**src/rtl/cdb_arbiter.sv**
```systemverilog
// Common-data-bus arbiter: round-robin grant with one-cycle cool-down on the
// unit just granted, then a registered broadcast of that unit's result.
module cdb_arbiter #(
  parameter int unsigned NUM_UNITS  = 4,
  parameter int unsigned DATA_WIDTH = 32,
  parameter int unsigned TAG_WIDTH  = 6
) (
  input  logic                            clock,
  input  logic                            reset,
  input  logic [NUM_UNITS-1:0]            CDB_rts,
  input  logic [NUM_UNITS-1:0]            CDB_write,
  input  logic [NUM_UNITS*DATA_WIDTH-1:0] CDB_data_in,
  input  logic [NUM_UNITS*TAG_WIDTH-1:0]  CDB_source_in,
  output logic [NUM_UNITS-1:0]            CDB_xmit,
  output logic [DATA_WIDTH-1:0]           bus_data,
  output logic [TAG_WIDTH-1:0]            bus_source,
  output logic                            bus_valid,
  output logic                            busy,
  output logic                            error
);

  localparam int unsigned PtrW = (NUM_UNITS > 1) ? $clog2(NUM_UNITS) : 1;

  logic [NUM_UNITS-1:0]  xmit_q, xmit_d;
  logic [NUM_UNITS-1:0]  eligible;
  logic [PtrW-1:0]       ptr_q, ptr_d;
  logic [PtrW-1:0]       idx;
  logic                  found;
  logic [DATA_WIDTH-1:0] bus_data_q, bus_data_d;
  logic [TAG_WIDTH-1:0]  bus_source_q, bus_source_d;
  logic                  bus_valid_q, bus_valid_d;
  logic                  error_q, error_d;
  logic [DATA_WIDTH-1:0] cap_data;
  logic [TAG_WIDTH-1:0]  cap_source;
  logic                  cap_write;

  // The current grant holder still has rts high at its retiring edge.
  assign eligible = CDB_rts & ~xmit_q;

  always_comb begin
    xmit_d = '0;
    ptr_d  = ptr_q;
    found  = 1'b0;
    idx    = '0;
    for (int unsigned off = 0; off < NUM_UNITS; off++) begin
      idx = PtrW'((32'(ptr_q) + off) % NUM_UNITS);
      if (!found && eligible[idx]) begin
        found       = 1'b1;
        xmit_d[idx] = 1'b1;
        ptr_d       = PtrW'((32'(idx) + 32'd1) % NUM_UNITS);
      end
    end
  end

  always_comb begin
    cap_data   = '0;
    cap_source = '0;
    cap_write  = 1'b0;
    for (int unsigned i = 0; i < NUM_UNITS; i++) begin
      if (xmit_q[i]) begin
        cap_data   = CDB_data_in[i*DATA_WIDTH +: DATA_WIDTH];
        cap_source = CDB_source_in[i*TAG_WIDTH +: TAG_WIDTH];
        cap_write  = CDB_write[i];
      end
    end
  end

  always_comb begin
    bus_data_d   = bus_data_q;
    bus_source_d = bus_source_q;
    bus_valid_d  = 1'b0;
    error_d      = error_q;
    if (|xmit_q) begin
      bus_data_d   = cap_data;
      bus_source_d = cap_source;
      bus_valid_d  = cap_write;
      error_d      = error_q | ~cap_write;
    end
  end

  always_ff @(posedge clock or posedge reset) begin
    if (reset) begin
      xmit_q       <= '0;
      ptr_q        <= '0;
      bus_data_q   <= '0;
      bus_source_q <= '0;
      bus_valid_q  <= 1'b0;
      error_q      <= 1'b0;
    end else begin
      xmit_q       <= xmit_d;
      ptr_q        <= ptr_d;
      bus_data_q   <= bus_data_d;
      bus_source_q <= bus_source_d;
      bus_valid_q  <= bus_valid_d;
      error_q      <= error_d;
    end
  end

  assign CDB_xmit   = xmit_q;
  assign bus_data   = bus_data_q;
  assign bus_source = bus_source_q;
  assign bus_valid  = bus_valid_q;
  assign busy       = |xmit_q;
  assign error      = error_q;

endmodule
```
**config.mk**
```make
export PLATFORM = asap7
export DESIGN_NAME = cdb_arbiter
export DESIGN_NICKNAME = d
export VERILOG_FILES = /design/src/rtl/cdb_arbiter.sv
export SDC_FILE = /design/constraint.sdc
export NUM_CORES = 1
export LEC_CHECK = 0
export BUFFER_PORTS_ARGS = -buffer_cell BUFx2_ASAP7_75t_R
export CAP_MARGIN = 10
export CORE_MARGIN = 1
export CORE_UTILIZATION = 25
export CORNER = WC
export DETAILED_ROUTE_END_ITERATION = 10
export MAX_ROUTING_LAYER = M5
export REMOVE_ABC_BUFFERS = 1
export SYNTH_ARGS = -nofsm -noshare
export SYNTH_HDL_FRONTEND = slang
export SYNTH_SLANG_ARGS = --single-unit
```
**constraint.sdc**
```tcl
# times in ps, capacitances in fF
create_clock -name clock -period 437 [get_ports clock]
set_input_delay 21.85 -clock clock [delete_from_list [all_inputs] [get_ports clock]]
set_output_delay 21.85 -clock clock [all_outputs]
set_load 5 [all_outputs]
```
**asap7_excerpts/config.mk**
```make
# From asap7/config.mk (excerpt)
# The design's config.mk overrides what is set with ?=.
export DONT_USE_CELLS          = *x1p*_ASAP7* *xp*_ASAP7*
export DONT_USE_CELLS          += SDF* ICG*
export MIN_ROUTING_LAYER       ?= M2
export MIN_CLK_ROUTING_LAYER   ?= M4
export MAX_ROUTING_LAYER       ?= M7
```
**asap7_excerpts/tech.lef**
```lef
# From asap7/lef/asap7_tech_1x_201209.lef (excerpt)
LAYER M2
  TYPE ROUTING ;
  DIRECTION HORIZONTAL ;
  WIDTH 0.018 ;
  PITCH 0.045 0.036 ;
END M2
LAYER M3
  TYPE ROUTING ;
  DIRECTION VERTICAL ;
  PITCH 0.036 ;
  WIDTH 0.018 ;
END M3
LAYER M4
  TYPE ROUTING ;
  DIRECTION HORIZONTAL ;
  PITCH 0.048 ;
  WIDTH 0.024 ;
END M4
LAYER M5
  TYPE ROUTING ;
  DIRECTION VERTICAL ;
  PITCH 0.048 ;
  WIDTH 0.024 ;
END M5
LAYER M6
  TYPE ROUTING ;
  DIRECTION HORIZONTAL ;
  PITCH 0.064 ;
  WIDTH 0.032 ;
END M6
LAYER M7
  TYPE ROUTING ;
  DIRECTION VERTICAL ;
  PITCH 0.064 ;
  WIDTH 0.032 ;
  TYPE ROUTING ;
  DIRECTION VERTICAL ;
END M7
# From asap7/lef/asap7sc7p5t_28_R_1x_220121a.lef (excerpt)
SITE asap7sc7p5t
  CLASS CORE ;
  SIZE 0.054 BY 0.270 ;
END asap7sc7p5t
```
**asap7_excerpts/setRC.tcl**
```tcl
# From asap7/setRC.tcl (excerpt)
# Resistance in kohm and capacitance in fF, per um of wire. Final timing uses extracted values instead.
set_layer_rc -layer M2 -resistance 4.62311E-02 -capacitance 1.84542E-01
set_layer_rc -layer M3 -resistance 3.63251E-02 -capacitance 1.53955E-01
set_layer_rc -layer M4 -resistance 2.03083E-02 -capacitance 1.89434E-01
set_layer_rc -layer M5 -resistance 1.93005E-02 -capacitance 1.71593E-01
set_layer_rc -layer M6 -resistance 1.18619E-02 -capacitance 1.76146E-01
set_layer_rc -layer M7 -resistance 1.25311E-02 -capacitance 1.47030E-01
set_wire_rc -signal -resistance 3.23151E-02 -capacitance 1.73323E-01
set_wire_rc -clock -resistance 5.13971E-02 -capacitance 1.44549E-01
```
**asap7_excerpts/cells.lib**
```liberty
/* An excerpt, not the whole library; the values are those that the flow read. Cells: for some kinds
   of gate, the type with the most instances after synthesis (run 1). Some cells of the worst setup
   path after synthesis (run 1) are included. Delay tables are given for some arcs of that path. The
   other tables are samples, cut to their first index points. All files have the units and
   conditions of the first. Other cells, attributes and tables are omitted. */
/* asap7/lib/NLDM/asap7sc7p5t_AO_RVT_SS_nldm_211120.lib.gz */
library (asap7sc7p5t_AO_RVT_SS_nldm_211120) {
  delay_model : table_lookup;
  capacitive_load_unit (1,ff);
  leakage_power_unit : "1pW";
  time_unit : "1ps";
  voltage_unit : "1V";
  nom_temperature : 100;
  nom_voltage : 0.63;
  operating_conditions (PVT_0P63V_100C) {
    process : 1;
    temperature : 100;
    voltage : 0.63;
  }
  cell (AO221x1_ASAP7_75t_R) {
    area : 0.1458;
    leakage_power () {
      value : 1552.65;
    }
    pin (Y) {
      direction : output;
      function : "(A1 * A2) + (B1 * B2) + (C)";
    }
    pin (A1) {
      direction : input;
      capacitance : 0.437155;
      rise_capacitance : 0.434319;
      fall_capacitance : 0.437155;
    }
    pin (A2) {
      direction : input;
      capacitance : 0.404668;
      rise_capacitance : 0.403759;
      fall_capacitance : 0.404668;
    }
    pin (B1) {
      direction : input;
      capacitance : 0.483656;
      rise_capacitance : 0.483545;
      fall_capacitance : 0.483656;
    }
    pin (B2) {
      direction : input;
      capacitance : 0.451061;
      rise_capacitance : 0.451061;
      fall_capacitance : 0.44697;
    }
    pin (C) {
      direction : input;
      capacitance : 0.447895;
      rise_capacitance : 0.443705;
      fall_capacitance : 0.447895;
    }
  }
}
/* asap7/lib/NLDM/asap7sc7p5t_INVBUF_RVT_SS_nldm_220122.lib.gz */
library (asap7sc7p5t_INVBUF_RVT_SS_nldm_211120) {
  lu_table_template (delay_template_7x7_x1) {
    variable_1 : input_net_transition;
    variable_2 : total_output_net_capacitance;
  }
  cell (BUFx2_ASAP7_75t_R) {
    area : 0.0729;
    pin (Y) {
      direction : output;
      function : "A";
      timing () {
        related_pin : "A";
        timing_sense : positive_unate;
        timing_type : combinational;
        cell_rise (delay_template_7x7_x1) {
          index_1 ("5, 10, 20, 40, 80, 160, 320");
          index_2 ("1.44, 2.88, 5.76, 11.52, 23.04, 46.08, 92.16");
          values ( \
            "24.4071, 29.7048, 39.3654, 58.0474, 95.0163, 168.819, 316.285", \
            "26.3042, 31.6256, 41.1868, 59.9505, 96.839, 170.67, 318.201", \
            "29.897, 35.1704, 44.8399, 63.53, 100.531, 174.337, 321.807", \
            "36.702, 41.9959, 51.6744, 70.2806, 107.291, 181.112, 328.579", \
            "46.8935, 52.3365, 62.1418, 80.8792, 117.768, 191.583, 339.081", \
            "60.9308, 66.7068, 76.5867, 95.437, 132.318, 205.994, 353.48", \
            "79.8397, 86.3696, 96.8407, 115.442, 152.355, 226.391, 373.977" \
          );
        }
      }
    }
    pin (A) {
      direction : input;
      capacitance : 0.5065;
      rise_capacitance : 0.5065;
      fall_capacitance : 0.506375;
    }
  }
  cell (INVx1_ASAP7_75t_R) {
    area : 0.04374;
    leakage_power () {
      value : 707.158;
    }
    pin (Y) {
      direction : output;
      function : "!A";
    }
    pin (A) {
      direction : input;
      capacitance : 0.578766;
      rise_capacitance : 0.578766;
      fall_capacitance : 0.578112;
    }
  }
  cell (INVx2_ASAP7_75t_R) {
    area : 0.05832;
    pin (Y) {
      direction : output;
      function : "!A";
      timing () {
        related_pin : "A";
        timing_sense : negative_unate;
        timing_type : combinational;
        cell_rise (delay_template_7x7_x1) {
          index_1 ("5, 10, 20, 40, 80, 160, 320");
          index_2 ("1.44, 2.88, 5.76, 11.52, 23.04, 46.08, 92.16");
          values ( \
            "9.24584, 13.9292, 23.2217, 41.7422, 78.5059, 152.194, 299.513", \
            "10.9434, 15.7006, 24.985, 43.476, 80.2601, 153.899, 301.223", \
            "14.43, 19.3887, 28.6687, 47.0249, 83.9176, 157.628, 304.745", \
            "19.1038, 26.0429, 36.1645, 54.5015, 91.3986, 164.954, 312.827", \
            "25.2373, 34.8508, 49.1032, 69.9361, 106.631, 179.957, 326.987", \
            "33.0349, 46.119, 65.9546, 95.3076, 137.415, 210.504, 357.275", \
            "42.7588, 60.8245, 88.3944, 128.872, 187.182, 271.311, 419" \
          );
        }
      }
    }
    pin (A) {
      direction : input;
      capacitance : 1.10936;
      rise_capacitance : 1.10936;
      fall_capacitance : 1.10765;
    }
  }
}
/* asap7/lib/NLDM/asap7sc7p5t_OA_RVT_SS_nldm_211120.lib.gz */
library (asap7sc7p5t_OA_RVT_SS_nldm_211120) {
  cell (OA21x2_ASAP7_75t_R) {
    area : 0.10206;
    leakage_power () {
      value : 2495.68;
    }
    pin (Y) {
      direction : output;
      function : "(A1 * B) + (A2 * B)";
    }
    pin (A1) {
      direction : input;
      capacitance : 0.513005;
      rise_capacitance : 0.508331;
      fall_capacitance : 0.513005;
    }
    pin (A2) {
      direction : input;
      capacitance : 0.542924;
      rise_capacitance : 0.542924;
      fall_capacitance : 0.542145;
    }
    pin (B) {
      direction : input;
      capacitance : 0.531608;
      rise_capacitance : 0.531608;
      fall_capacitance : 0.525547;
    }
  }
}
/* asap7/lib/NLDM/asap7sc7p5t_SEQ_RVT_SS_nldm_220123.lib */
library (asap7sc7p5t_SEQ_RVT_SS_nldm_220123) {
  lu_table_template (delay_template_7x7) {
    variable_1 : input_net_transition;
    variable_2 : total_output_net_capacitance;
  }
  power_lut_template (passive_power_template_7x1) {
    variable_1 : input_transition_time;
  }
  cell (DFFASRHQNx1_ASAP7_75t_R) {
    area : 0.37908;
    leakage_power () {
      value : 4004.39;
    }
    pin (QN) {
      direction : output;
      function : "IQN";
      timing () {
        related_pin : "CLK";
        timing_sense : non_unate;
        timing_type : rising_edge;
        cell_fall (delay_template_7x7) {
          index_1 ("5, 10, 20, 40, 80, 160, 320");
          index_2 ("0.72, 1.44, 2.88, 5.76, 11.52, 23.04, 46.08");
          values ( \
            "80.3453, 89.6984, 103.894, 124.444, 157.11, 215.258, 327.35", \
            "82.1774, 91.5516, 105.75, 126.286, 158.988, 217.08, 329.112", \
            "85.879, 95.2297, 109.433, 129.978, 162.66, 220.817, 332.963", \
            "92.7843, 102.134, 116.347, 136.878, 169.595, 227.733, 339.94", \
            "103.8, 113.186, 127.4, 147.952, 180.674, 238.76, 350.848", \
            "119.48, 128.851, 143.06, 163.615, 196.357, 254.443, 366.515", \
            "141.763, 151.05, 165.217, 185.76, 218.484, 276.574, 388.898" \
          );
        }
      }
    }
    pin (CLK) {
      direction : input;
      capacitance : 0.433982;
      rise_capacitance : 0.433982;
      fall_capacitance : 0.433396;
      internal_power () {
        when : "(!D * !RESETN * !SETN * !QN)";
        rise_power (passive_power_template_7x1) {
          index_1 ("5, 10");
          values ( \
            "0.212268, 0.210696" \
          );
        }
      }
    }
    pin (D) {
      direction : input;
      capacitance : 0.527811;
      rise_capacitance : 0.527811;
      fall_capacitance : 0.521693;
    }
    pin (RESETN) {
      direction : input;
      capacitance : 0.704025;
      rise_capacitance : 0.704025;
      fall_capacitance : 0.701066;
    }
    pin (SETN) {
      direction : input;
      capacitance : 1.02641;
      rise_capacitance : 1.02641;
      fall_capacitance : 1.0259;
    }
    ff (IQN,IQNN) {
      clear : "!SETN";
      clocked_on : "CLK";
      next_state : "!D";
      preset : "!RESETN";
    }
  }
}
/* asap7/lib/NLDM/asap7sc7p5t_SIMPLE_RVT_SS_nldm_211120.lib.gz */
library (asap7sc7p5t_SIMPLE_RVT_SS_nldm_211120) {
  cell (AND2x2_ASAP7_75t_R) {
    area : 0.08748;
    leakage_power () {
      value : 2258.46;
    }
    pin (Y) {
      direction : output;
      function : "(A * B)";
    }
    pin (A) {
      direction : input;
      capacitance : 0.447496;
      rise_capacitance : 0.447496;
      fall_capacitance : 0.437154;
    }
    pin (B) {
      direction : input;
      capacitance : 0.490388;
      rise_capacitance : 0.489888;
      fall_capacitance : 0.490388;
    }
  }
}
```
After elaboration in Yosys (flattened, before gate mapping)
Index checks and enable logic that the tools add are counted.

Flip-flop bits (word level): 46. Bits of input ports: 162. Output and inout bits: 45. Word-level logic and storage cells: 79.

Add/subtract/negate cells: 6. Magnitude comparators: 8. Mux-type cells: 40. Bitwise logic cells: 7. Reductions and logical operators: 12.

Operators with widths (number): 32-bit 2-to-1 mux (4); 6-bit 2-to-1 mux (4); 1-bit 2-to-1 mux (16); 4-bit 2-to-1 mux (4); 2-bit by 3-bit less-than comparator with 1-bit output (second input constant) (4); 4-bit OR (3); 2-bit by 1-bit adder with 2-bit output (second input constant) (4); 1-bit binary-select mux with 2-bit select (4); 1-bit demux with 2-bit select (4); 2-bit by 1-bit greater-or-equal comparator with 1-bit output (second input constant) (4); 2-bit 2-to-1 mux (4); 1-bit logical AND (7); 2-bit adder (second input constant) (2); 4-bit AND (1); 4-bit inverter (1); 4-bit nonzero test (1); 4-bit OR reduction (1); 1-bit zero test (3); 1-bit inverter (1); 1-bit OR (1).

Depth between registers and ports, before layout
Gate-level depths: netlist (run 1).

Depth in word-level cells: 14. Depth in mapped cells: 6.

Least setup slack after synthesis (run 1)
Ideal clock, no wire load.

Path kind: reg2reg. Start: register xmit_q[1] (netlist: CDB_xmit[1]). End: register bus_data_q[20] (netlist: bus_data[20]). Setup time: 34.6 ps. Data arrival time: 322.9 ps. Required time: 402.4 ps. Setup slack: 79.4 ps. Stages on the path, launching flop included: 6. Period minus slack after synthesis: 357.6 ps. Cell sequence: DFFASRHQNx1 INVx2 BUFx2 AO221x1 AO221x1 OA21x2.

Cells in the longest elaborated chain, start to end: 3. Elaborated cells between the ends (all ways): 4. Those cells by class: mux: 3; reduce/logical: 1.

Ends and longest elaborated chain: start, declared (RTL line 24) `logic [NUM_UNITS-1:0] xmit_q, xmit_d;`; start signal, assigned (RTL line 90) `xmit_q <= xmit_d;`; 32-bit 2-to-1 mux (3 in a row) (RTL line 60) `if (xmit_q[i]) begin`; end signal, assigned (RTL line 92) `bus_data_q <= bus_data_d;`; end, declared (RTL line 29) `logic [DATA_WIDTH-1:0] bus_data_q, bus_data_d;`.

Parallel ways exist; a longest one is shown, timed or not. A chain may end at the register's enable or synchronous reset.

Final worst setup path (run 1)
Start: register xmit_q[3] (netlist: CDB_xmit[3]). End: output port CDB_xmit[3].

RTL lines: end, declared (RTL line 14) `output logic [NUM_UNITS-1:0] CDB_xmit,`.

No word-level cell between the ends.

The excerpt's cells in the synthesized netlist (run 1)
Cells by type: AO221x1 (number 79, area of all instances 11.518 µm²); OA21x2 (number 78, area of all instances 7.961 µm²); DFFASRHQNx1 (number 46, area of all instances 17.438 µm²); INVx1 (number 46, area of all instances 2.012 µm²); AND2x2 (number 45, area of all instances 3.937 µm²); BUFx2 (number 30, area of all instances 2.187 µm²); INVx2 (number 3, area of all instances 0.175 µm²); other types (11) (number 34, area of all instances 3.587 µm²); all cells (number 361, area of all instances 48.814 µm²).

Slew, load and delay along the worst setup path after synthesis (run 1)
Ideal clock, no wire load.

Path kind: reg2reg. Clock arrival at the launching flip-flop: 0.0 ps.

Arc by arc: DFFASRHQNx1 (timing arc CLK -> QN, transitions rise -> fall, input slew 0.0 ps, fanout 7, load 4.15 fF, arc delay 111.1 ps, output arrival 111.1 ps); INVx2 (timing arc A -> Y, transitions fall -> rise, input slew 72.0 ps, fanout 4, load 2.11 fF, arc delay 28.2 ps, output arrival 139.4 ps); BUFx2 (timing arc A -> Y, transitions rise -> rise, input slew 34.2 ps, fanout 10, load 8.91 fF, arc delay 59.9 ps, output arrival 199.2 ps); AO221x1 (timing arc A1 -> Y, transitions rise -> rise, input slew 68.4 ps, fanout 1, load 0.48 fF, arc delay 55.8 ps, output arrival 255.0 ps); AO221x1 (timing arc B1 -> Y, transitions rise -> rise, input slew 19.5 ps, fanout 1, load 0.53 fF, arc delay 36.3 ps, output arrival 291.3 ps); OA21x2 (timing arc B -> Y, transitions rise -> rise, input slew 20.1 ps, fanout 1, load 0.53 fF, arc delay 31.6 ps, output arrival 322.9 ps).

Data arrival time: 322.9 ps. Required time: 402.4 ps. Setup slack: 79.4 ps.

==> impl_metrics.py, run 1 <==
metrics = {
    "outcome": {
        "outcome": "finished, final reports clean",
    },
    "detailed_routing": {
        "vias_per_cell": 6.66,
        "dr.pass1.iters": 6,
        "wl_m3_um": 746,
        "ant_nets": 0,
        "m2Wirelength_um": 604,
        "drc": 0,
        "top_layer": "M5",
        "num_vias": 5006,
        "route.m4.wl_um": 183,
        "drt-wirelength-per-cell_um": 2.25,
        "drt-total-wl_um": 1690,
        "drtIter0Drc": 234,
    },
    "grt": {
        "grtUsageTotal": 0.104,
        "grt_start_max_net_pins": 36,
        "globalRoute.totalOverflow": 0,
        "grt_pass1_vias": 4990,
        "grt_pass1_wl_um": 2600,
    },
    "logic_synthesis": {
        "yosysSeqAreaShare": 0.357,
        "synth_area_sq_um": 48.8,
        "synthCells": 361,
        "ys_types": 18,
        "synth_seq_cells": 46,
        "yosys_warnings": 1,
        "avgSynthCellArea_sq_um": 0.135,
    },
    "timing": {
        "period_minus_slack_ps": 412,
        "final.setup.tns_ps": 0,
        "slew_headroom": 0.364,
        "fmax_mhz": 2430,
        "grt_setup_unrepaired": "false",
        "worst_pin_slew_ps": 203,
        "finalSetupViolCount": 0,
        "finalClockSkew_ps": 5.44,
        "period_share": 0.942,
        "hold_viol_final": 0,
        "slew_violations": 0,
    },
    "clock_tree": {
        "root_buffer": "BUFx4",
        "cts_tree": "done",
        "clk_latency_ps": 84,
        "clockBufferDepth": 2,
        "htree_levels": 2,
        "clock_sinks": 46,
        "clkTransAtPathRegs_ps": 40,
        "numCtsBuffers": 5,
    },
    "flow_run": {
        "maxCapViolCount": 0,
    },
    "worst_setup_path": {
        "crit_path_start": "CDB_xmit[3]$_DFF_PP0_",
        "cp_max_fo": 31,
        "start_kind": "flop",
        "cp.arrival_ps": 390,
        "end_kind": "primary output",
        "critPathKind": "flop to primary output",
        "required_ps": 415,
        "r2r-start": "CDB_xmit[1]$_DFF_PP0_",
    },
    "die": {
        "initial_core_util": 0.254,
        "num_io_pins": 207,
        "die_y_um": 16.0,
        "die_area_sq_um": 255,
        "die_w_um": 16.0,
        "core_sq_um": 192,
        "rows": 51,
    },
    "pwr": {
        "power_density_nw_per_um2": 13100,
        "power.leakage_nw": 695,
        "ir_worst_vdd_v": 0.00264,
        "p_total_w": 0.000948,
    },
    "placed_design": {
        "io_buffer_count": 206,
        "dp_hpwl_um": 1280,
        "routabilityCongestion": 0.582,
    },
    "finish": {
        "nets": 811,
        "utilization": 0.376,
        "antenna_cells": 0,
        "fillerInstances": 979,
        "drive_above_1_share": 0.637,
        "area_growth_pct": 47.8,
    },
    "min_path": {
        "hold_path.class": "input port to async pin",
    },
}
-- final timing paths --
check                      slack (ps)  cells after the start                        end
setup reg to reg                   31                      5    bus_data[7]$_DFFE_PP0P_
min in group clock                 16                      4      CDB_xmit[2]$_DFF_PP0_
max in group asynchronous         270                      5   bus_data[13]$_DFFE_PP0P_
hold / removal                     13                      4  bus_source[3]$_DFFE_PP0P_
hold reg to reg                    81                      1          error$_DFFE_PP0P_
setup / recovery                   25                      4                CDB_xmit[3]
-- state kept, by name (all words and copies together) (netlist names) --
signal and count:
ptr_q 2, bus_valid 1, error 1, bus_data 32, bus_source 6, CDB_xmit 4
-- cells in the final DEF (no fill, tap or decap), types with 5 or more instances in the layout --
master / synthesis / final
AO21x1: 7 / 7
BUFx3: 5 / 7
AND2x2: 45 / 45
INVx2: 3 / 6
DFFASRHQNx1: 46 / 46
TIEHIx1: 1 / 46
OA21x2: 78 / 78
BUFx2: 30 / 263
INVx1: 46 / 43
AO221x1: 79 / 79
NAND2x1: 5 / 5
BUFx4: 0 / 5
-- worst max-delay path, cell delays in order (launching register included) --
cell and delay, ps:
DFFASRHQNx1 112, BUFx10 62, INVx2 18, BUFx5 56
BUFx3 51
-- final cells by class --
cell class	instances	area, sq um	area share
Tap cell	102	2.97	0.0412
Multi-Input combinational cell	226	25.9	0.359
Sequential cell	46	17.4	0.242
Clock buffer	8	0.962	0.0133
Tie cell	46	2.01	0.0279
Timing Repair Buffer	275	20.6	0.286
Inverter	49	2.23	0.0309
-- logic make-up after synthesis --
kind of cell / count (synthesis) / synth area share
simple gates: 51 / 0.0917
buf+inv: 88 / 0.111
flops: 46 / 0.357
other cells: 1 / 0.000896
compound gates: 175 / 0.440
-- synth_stat cells (all sizes together) --
master / count / area, sq um
AND2: 45 / 3.94
OA21: 78 / 7.96
NAND2: 5 / 0.437
OA211: 2 / 0.233
AO221: 79 / 11.5
INV: 49 / 2.19
OAI21: 2 / 0.233
AND4: 1 / 0.102
BUF: 39 / 3.21
AO32: 2 / 0.233
DFFASRHQN: 46 / 17.4
AO21: 7 / 0.612
AOI22: 1 / 0.146
AO22: 4 / 0.525
TIEHI: 1 / 0.0437
-- timing repair --
item | 4_1_cts | 5_1_grt
gates resized for setup | 0 | 4
setup buffers | 1 | 1
endpoints found under the setup margin | 1 | 2
hold endpoints to repair | 62 | 1
gates cloned | 0 | 0
hold buffers | 47 | 1
pin swaps | 0 | 0
-- stage by stage --
stage / cell area, sq um / hold slack (ps) / setup slack (ps) / std cells
5_1_grt: 72.2 / 7.36 / 1.82 / 752
3_5_place_dp: 67.4 / 62.8 / 35.9 / 694
2_1_floorplan: 47.6 / 40.0 / -326 / 367
3_3_place_gp: 67.4 / 60.6 / 44.7 / 694
6_report: 72.2 / 13.0 / 25.3 / 752
4_1_cts: 71.9 / 2.11 / 11.3 / 750
-- power by group --
part | internal (W) | total (W) | switching (W)
sequential | 0.000180 | 0.000200 | 0.0000201
clock | 0.0000314 | 0.0000628 | 0.0000313
combinational | 0.000345 | 0.000685 | 0.000340
-- layer usage --
metal	vias up	global-route usage
M5	0	0.0444
M2	2551	0.169
M7	-	-
M4	135	0.0228
M1	1869	-
M6	0	-
M3	451	0.155
(Power assumes the default switching activity.)
==> run 2: changes to the inputs <==
PLACE_DENSITY = 0.5   (was unset)
==> run 2 against run 1 <==
Net effect:
- clock-buffer cell count is 1 lower
- utilization hardly changed
- worst hold slack worse by 11 ps
- critical path depth is 2 higher
- die area stayed put
- clock power is 3.3% higher
- fmax is 1.2% higher
- non-clock buffer count is 3 higher
- first-iteration DRC count is 35% lower
==> impl_metrics.py, run 2 (same netlist as run 1, synthesis figures left out) <==
metrics = {
    "detailed_routing": {
        "drt-total-wl_um": 1700,
        "vias_per_cell": 6.66,
        "drt-wirelength-per-cell_um": 2.25,
        "ant_nets": 0,
        "num_vias": 5018,
        "drc": 0,
        "drtIter0Drc": 153,
        "dr.pass1.iters": 4,
    },
    "die": {
        "core_sq_um": 192,
        "die_y_um": 16.0,
        "initial_core_util": 0.254,
        "rows": 51,
        "die_w_um": 16.0,
        "die_area_sq_um": 255,
        "num_io_pins": 207,
    },
    "pwr": {
        "power.leakage_nw": 696,
        "power_density_nw_per_um2": 13200,
        "ir_worst_vdd_v": 0.00253,
    },
    "worst_setup_path": {
        "cpMaxStageDelayCell": "DFFASRHQNx1",
        "path_cells": "BUFx2 > BUFx2 > AND2x2 > AO221x1 > AO221x1 > OA21x2",
        "worstReg2RegEnd": "bus_data[3]$_DFFE_PP0P_",
        "cp.buffers_inverters": 2,
        "start_kind": "flop",
        "cp_max_fo": 26,
        "ff2ff_path_depth": 6,
        "r2r-start": "CDB_xmit[1]$_DFF_PP0_",
        "reg2reg_slack_ps": 30,
        "end_kind": "flop",
        "cp.arrival_ps": 466,
        "critPathKind": "flop to flop",
        "cpPeakStageDelay_ps": 94,
        "required_ps": 496,
        "path_delay_family": "buffers and inverters",
    },
    "grt": {
        "grt_pass1_vias": 5017,
        "m4_usage": 0.0299,
        "use_m2": 0.163,
        "grt_busiest_layer": "M2",
        "grt_start_max_net_pins": 30,
        "grtUsageTotal": 0.101,
        "globalRoute.totalOverflow": 0,
        "use_m3": 0.154,
        "grt_pass1_wl_um": 2530,
    },
    "clock_tree": {
        "htree_levels": 2,
        "numCtsBuffers": 5,
        "root_buffer": "BUFx4",
        "clkTransAtPathRegs_ps": 42,
        "clk_latency_ps": 86,
        "cts_tree": "done",
        "clockBufferDepth": 2,
        "clock_sinks": 46,
    },
    "timing": {
        "grt_setup_unrepaired": "false",
        "fmax_mhz": 2460,
        "finalClockSkew_ps": 6.11,
        "slew_violations": 0,
        "worst_pin_slew_ps": 208,
        "slew_headroom": 0.351,
        "final.setup.tns_ps": 0,
        "hold_viol_final": 0,
        "finalSetupViolCount": 0,
        "period_minus_slack_ps": 407,
        "hold_ws_ps": 1.63,
        "period_share": 0.931,
    },
    "placed_design": {
        "io_buffer_count": 206,
        "routabilityCongestion": 0.584,
        "dp_hpwl_um": 1290,
    },
    "min_path": {
        "min_from": "CDB_write[2]",
        "hold_path.class": "input port to flop",
        "whs_path_depth": 4,
        "whs_endpoint": "error$_DFFE_PP0P_",
    },
    "finish": {
        "fillerInstances": 1000,
        "antenna_cells": 0,
        "area_growth_pct": 48.0,
        "largest_register_ffs": 32,
        "seq_area_sq_um": 17.4,
        "nets": 814,
        "multi_input_area_sq_um": 26.0,
        "most-common-layout-cells": "BUFx2 (266), AO221x1 (79), OA21x2 (78), DFFASRHQNx1 (46), TIEHIx1 (46)",
        "drive_above_1_share": 0.640,
        "final_common_cell": "BUFx2",
    },
    "flow_run": {
        "maxCapViolCount": 0,
    },
    "outcome": {
        "outcome": "finished, final reports clean",
    },
}
==> run 2: metal layers <==
| layer | up-vias | routed length, um |
|---|---|---|
| M1 | 1874 | - |
| M2 | 2618 | 639 |
| M3 | 396 | 787 |
| M4 | 130 | 166 |
| M5 | 0 | 106 |
| M6 | 0 | 0 |
| M7 | - | 0 |
==> run 2: what timing repair did <==
| action | in CTS | in global routing |
|---|---|---|
| hold endpoints to repair | 73 | 0 |
| setup buffers | 1 | 4 |
| endpoints found under the setup margin | 1 | 1 |
| hold buffers | 46 | 0 |
| gates resized for setup | 0 | 2 |
==> run 2: worst register-to-register path: stages, from the launching register on <==
cell         delay (ps)
DFFASRHQNx1          94
BUFx2                39
BUFx2                85
AND2x2               53
AO221x1              36
AO221x1              38
OA21x2               33
==> run 2: cell type report <==
class | count | share of cell area
sequential | 46 | 0.241
tie | 46 | 0.0278
tap | 102 | 0.0412
clock buffer | 7 | 0.0127
multi-input combinational | 226 | 0.359
inverter | 49 | 0.0309
timing repair buffer | 278 | 0.287
==> run 2: report_power, final <==
part           switching [W]  total [W]  internal (W)
Sequential         0.0000192   0.000199      0.000180
Clock              0.0000336  0.0000649     0.0000313
Combinational       0.000340   0.000687      0.000346
Total               0.000393   0.000951      0.000557
==> run 2: through the flow <==
| stage | cell area [sq um] | util | worst slack [ps] | total power, W | cells |
|---|---|---|---|---|---|
| CTS | 71.9 | 0.375 | 3.67 | 0.000954 | 750 |
| detailed placement | 67.6 | 0.352 | 48.0 | 0.000881 | 696 |
| global route | 72.3 | 0.377 | 6.15 | 0.000990 | 754 |
| finish | 72.3 | 0.377 | 30.2 | 0.000951 | 754 |
| floorplan | 47.6 | - | -326 | 0.000730 | 367 |
| global placement | 67.6 | 0.352 | 53.0 | 0.000879 | 696 |
==> run 2: how the worst max path moves through the flow <==
stage                     cells after the start  slack, ps                  start                       end
after global routing                          4          6  CDB_xmit[0]$_DFF_PP0_                      busy
final                                         6         30  CDB_xmit[1]$_DFF_PP0_   bus_data[3]$_DFFE_PP0P_
after CTS                                     4          4  CDB_xmit[2]$_DFF_PP0_                      busy
after global placement                        5         53  CDB_xmit[1]$_DFF_PP0_  bus_data[10]$_DFFE_PP0P_
after detailed placement                      5         48  CDB_xmit[1]$_DFF_PP0_  bus_data[10]$_DFFE_PP0P_
after floorplan                               3       -326  CDB_xmit[3]$_DFF_PP0_   bus_data[0]$_DFFE_PP0P_
==> run 3: changes to the inputs <==
--- a/constraint.sdc
+++ b/constraint.sdc
@@ -4,2 +4,2 @@
 set_output_delay 21.85 -clock clock [all_outputs]
-set_load 5 [all_outputs]
+set_load 0.5 [all_outputs]
==> run 3 against run 2 <==
Net effect:
- first-iteration DRC count rose by 46%
- utilization fell by 0.12 points
- global-route usage rose by 0.093 points
- critical path depth fell by 2
- critical path type is now flop to primary output
- critical endpoint is now busy
- largest power group unchanged
- highest routed layer unchanged
==> impl_metrics.py, run 3 (same netlist as run 1, synthesis figures left out) <==
metrics = {
    "die": {
        "num_io_pins": 207,
        "die_w_um": 16.0,
        "die_area_sq_um": 255,
        "initial_core_util": 0.254,
        "rows": 51,
        "die_y_um": 16.0,
        "core_sq_um": 192,
    },
    "detailed_routing": {
        "drt-total-wl_um": 1680,
        "dr.pass1.iters": 4,
        "ant_nets": 0,
        "drt-wirelength-per-cell_um": 2.24,
        "vias_per_cell": 6.63,
        "drc": 0,
        "num_vias": 4979,
        "drtIter0Drc": 224,
    },
    "clock_tree": {
        "cts_tree": "done",
        "root_buffer": "BUFx4",
        "clkTransAtPathRegs_ps": 40,
        "clockBufferDepth": 2,
        "ctsResizeCount": 0,
        "clock_sinks": 46,
        "numCtsBuffers": 5,
        "htree_levels": 2,
        "clk_latency_ps": 85,
    },
    "grt": {
        "globalRoute.totalOverflow": 0,
        "grtUsageTotal": 0.102,
        "grt_pass1_vias": 4929,
        "grt_pass1_wl_um": 2570,
        "grt_start_max_net_pins": 29,
    },
    "flow_run": {
        "maxCapViolCount": 0,
    },
    "finish": {
        "nets": 810,
        "utilization": 0.375,
        "drive_above_1_share": 0.636,
        "largest_register_ffs": 32,
        "fillerInstances": 1028,
        "seq_area_sq_um": 17.4,
        "final_common_cell": "BUFx2",
        "area_growth_pct": 47.6,
        "final_area_sq_um": 72.0,
        "antenna_cells": 0,
        "stdcell_count": 751,
        "most-common-layout-cells": "BUFx2 (263), AO221x1 (79), OA21x2 (78), DFFASRHQNx1 (46), TIEHIx1 (46)",
        "multi_input_area_sq_um": 25.9,
    },
    "worst_setup_path": {
        "critPathKind": "flop to primary output",
        "cp.arrival_ps": 380,
        "reg2reg_slack_ps": 43,
        "required_ps": 415,
        "cp_max_fo": 16,
        "ff2ff_path_depth": 5,
        "path_cells": "AND4x1 > INVx2 > BUFx6f > BUFx2",
        "worstReg2RegEnd": "bus_data[19]$_DFFE_PP0P_",
        "r2r-start": "CDB_xmit[1]$_DFF_PP0_",
        "cpPeakStageDelay_ps": 115,
        "end_kind": "primary output",
        "cpMaxStageDelayCell": "DFFASRHQNx1",
        "start_kind": "flop",
    },
    "timing": {
        "finalSetupViolCount": 0,
        "period_share": 0.919,
        "hold_viol_final": 0,
        "finalClockSkew_ps": 5.82,
        "slew_violations": 0,
        "grt_setup_unrepaired": "false",
        "slew_headroom": 0.392,
        "setup_ws_ps": 35.6,
        "period_minus_slack_ps": 401,
        "fmax_mhz": 2490,
        "worst_pin_slew_ps": 194,
    },
    "placed_design": {
        "dp_slack_ps": 50.3,
        "routabilityCongestion": 0.586,
        "dp.cells": 696,
        "dp_hpwl_um": 1300,
        "io_buffer_count": 206,
        "postPlaceCellArea_sq_um": 67.6,
    },
    "pwr": {
        "ir_worst_vdd_v": 0.00294,
        "power_density_nw_per_um2": 11900,
        "power.leakage_nw": 691,
    },
    "min_path": {
        "hold_path.class": "input port to async pin",
    },
    "outcome": {
        "outcome": "finished, final reports clean",
    },
}
## run 3: per-stage QoR
| stage | hold WS (ps) | setup TNS [ps] | power (W) |
|---|---|---|---|
| 6_report | 5.17 | 0 | 0.000857 |
| 5_1_grt | 2.26 | 0 | 0.000899 |
| 4_1_cts | 2.37 | 0 | 0.000863 |
| 3_5_place_dp | 68.6 | 0 | 0.000792 |
| 3_3_place_gp | 68.6 | 0 | 0.000789 |
| 2_1_floorplan | 40.0 | -11855 | 0.000640 |
## run 3: worst max-delay path by stage
stage	cells after the start	slack (ps)	end	from
2_1_floorplan	3	-298	bus_data[0]$_DFFE_PP0P_	CDB_xmit[3]$_DFF_PP0_
3_3_place_gp	5	55	bus_data[31]$_DFFE_PP0P_	CDB_xmit[0]$_DFF_PP0_
3_5_place_dp	5	50	bus_data[31]$_DFFE_PP0P_	CDB_xmit[0]$_DFF_PP0_
4_1_cts	4	12	busy	CDB_xmit[0]$_DFF_PP0_
5_1_grt	4	16	busy	CDB_xmit[1]$_DFF_PP0_
6_report	4	36	busy	CDB_xmit[1]$_DFF_PP0_
## run 3: worst max-delay path: cells and delay by family (launching register included)
| family | cells | cell delay (ps) |
|---|---|---|
| and+or+nand+nor | 1 | 69 |
| buffers and inverters | 3 | 108 |
| DFF | 1 | 115 |
## run 3: metal layers
metal  track usage  vias up  routed length (um)
M4          0.0298      121                 183
M3           0.152      399                 762
M1               -     1867                   -
M5          0.0290        0                  96
M2           0.173     2592                 641
M7               -        -                   0
M6               -        0                   0
## run 3: repair_timing
action | 4_1_cts | 5_1_grt
setup endpoints to repair | 0 | 1
setup buffers | 0 | 2
endpoints found under the hold margin | 69 | 0
hold buffers | 45 | 0
## run 3: final cells by class
cell class	count	area share
multi-input cells	226	0.360
tie cells	46	0.0279
flip-flops and latches	46	0.242
clock buffers	8	0.0134
inverters	49	0.0310
well taps	102	0.0413
repair buffers	274	0.284
## run 3: power by group
part	switching (W)	internal [W]	total [W]
combinational	0.000249	0.000343	0.000593
clock	0.0000317	0.0000314	0.0000632
sequential	0.0000211	0.000180	0.000201
total	0.000302	0.000555	0.000857
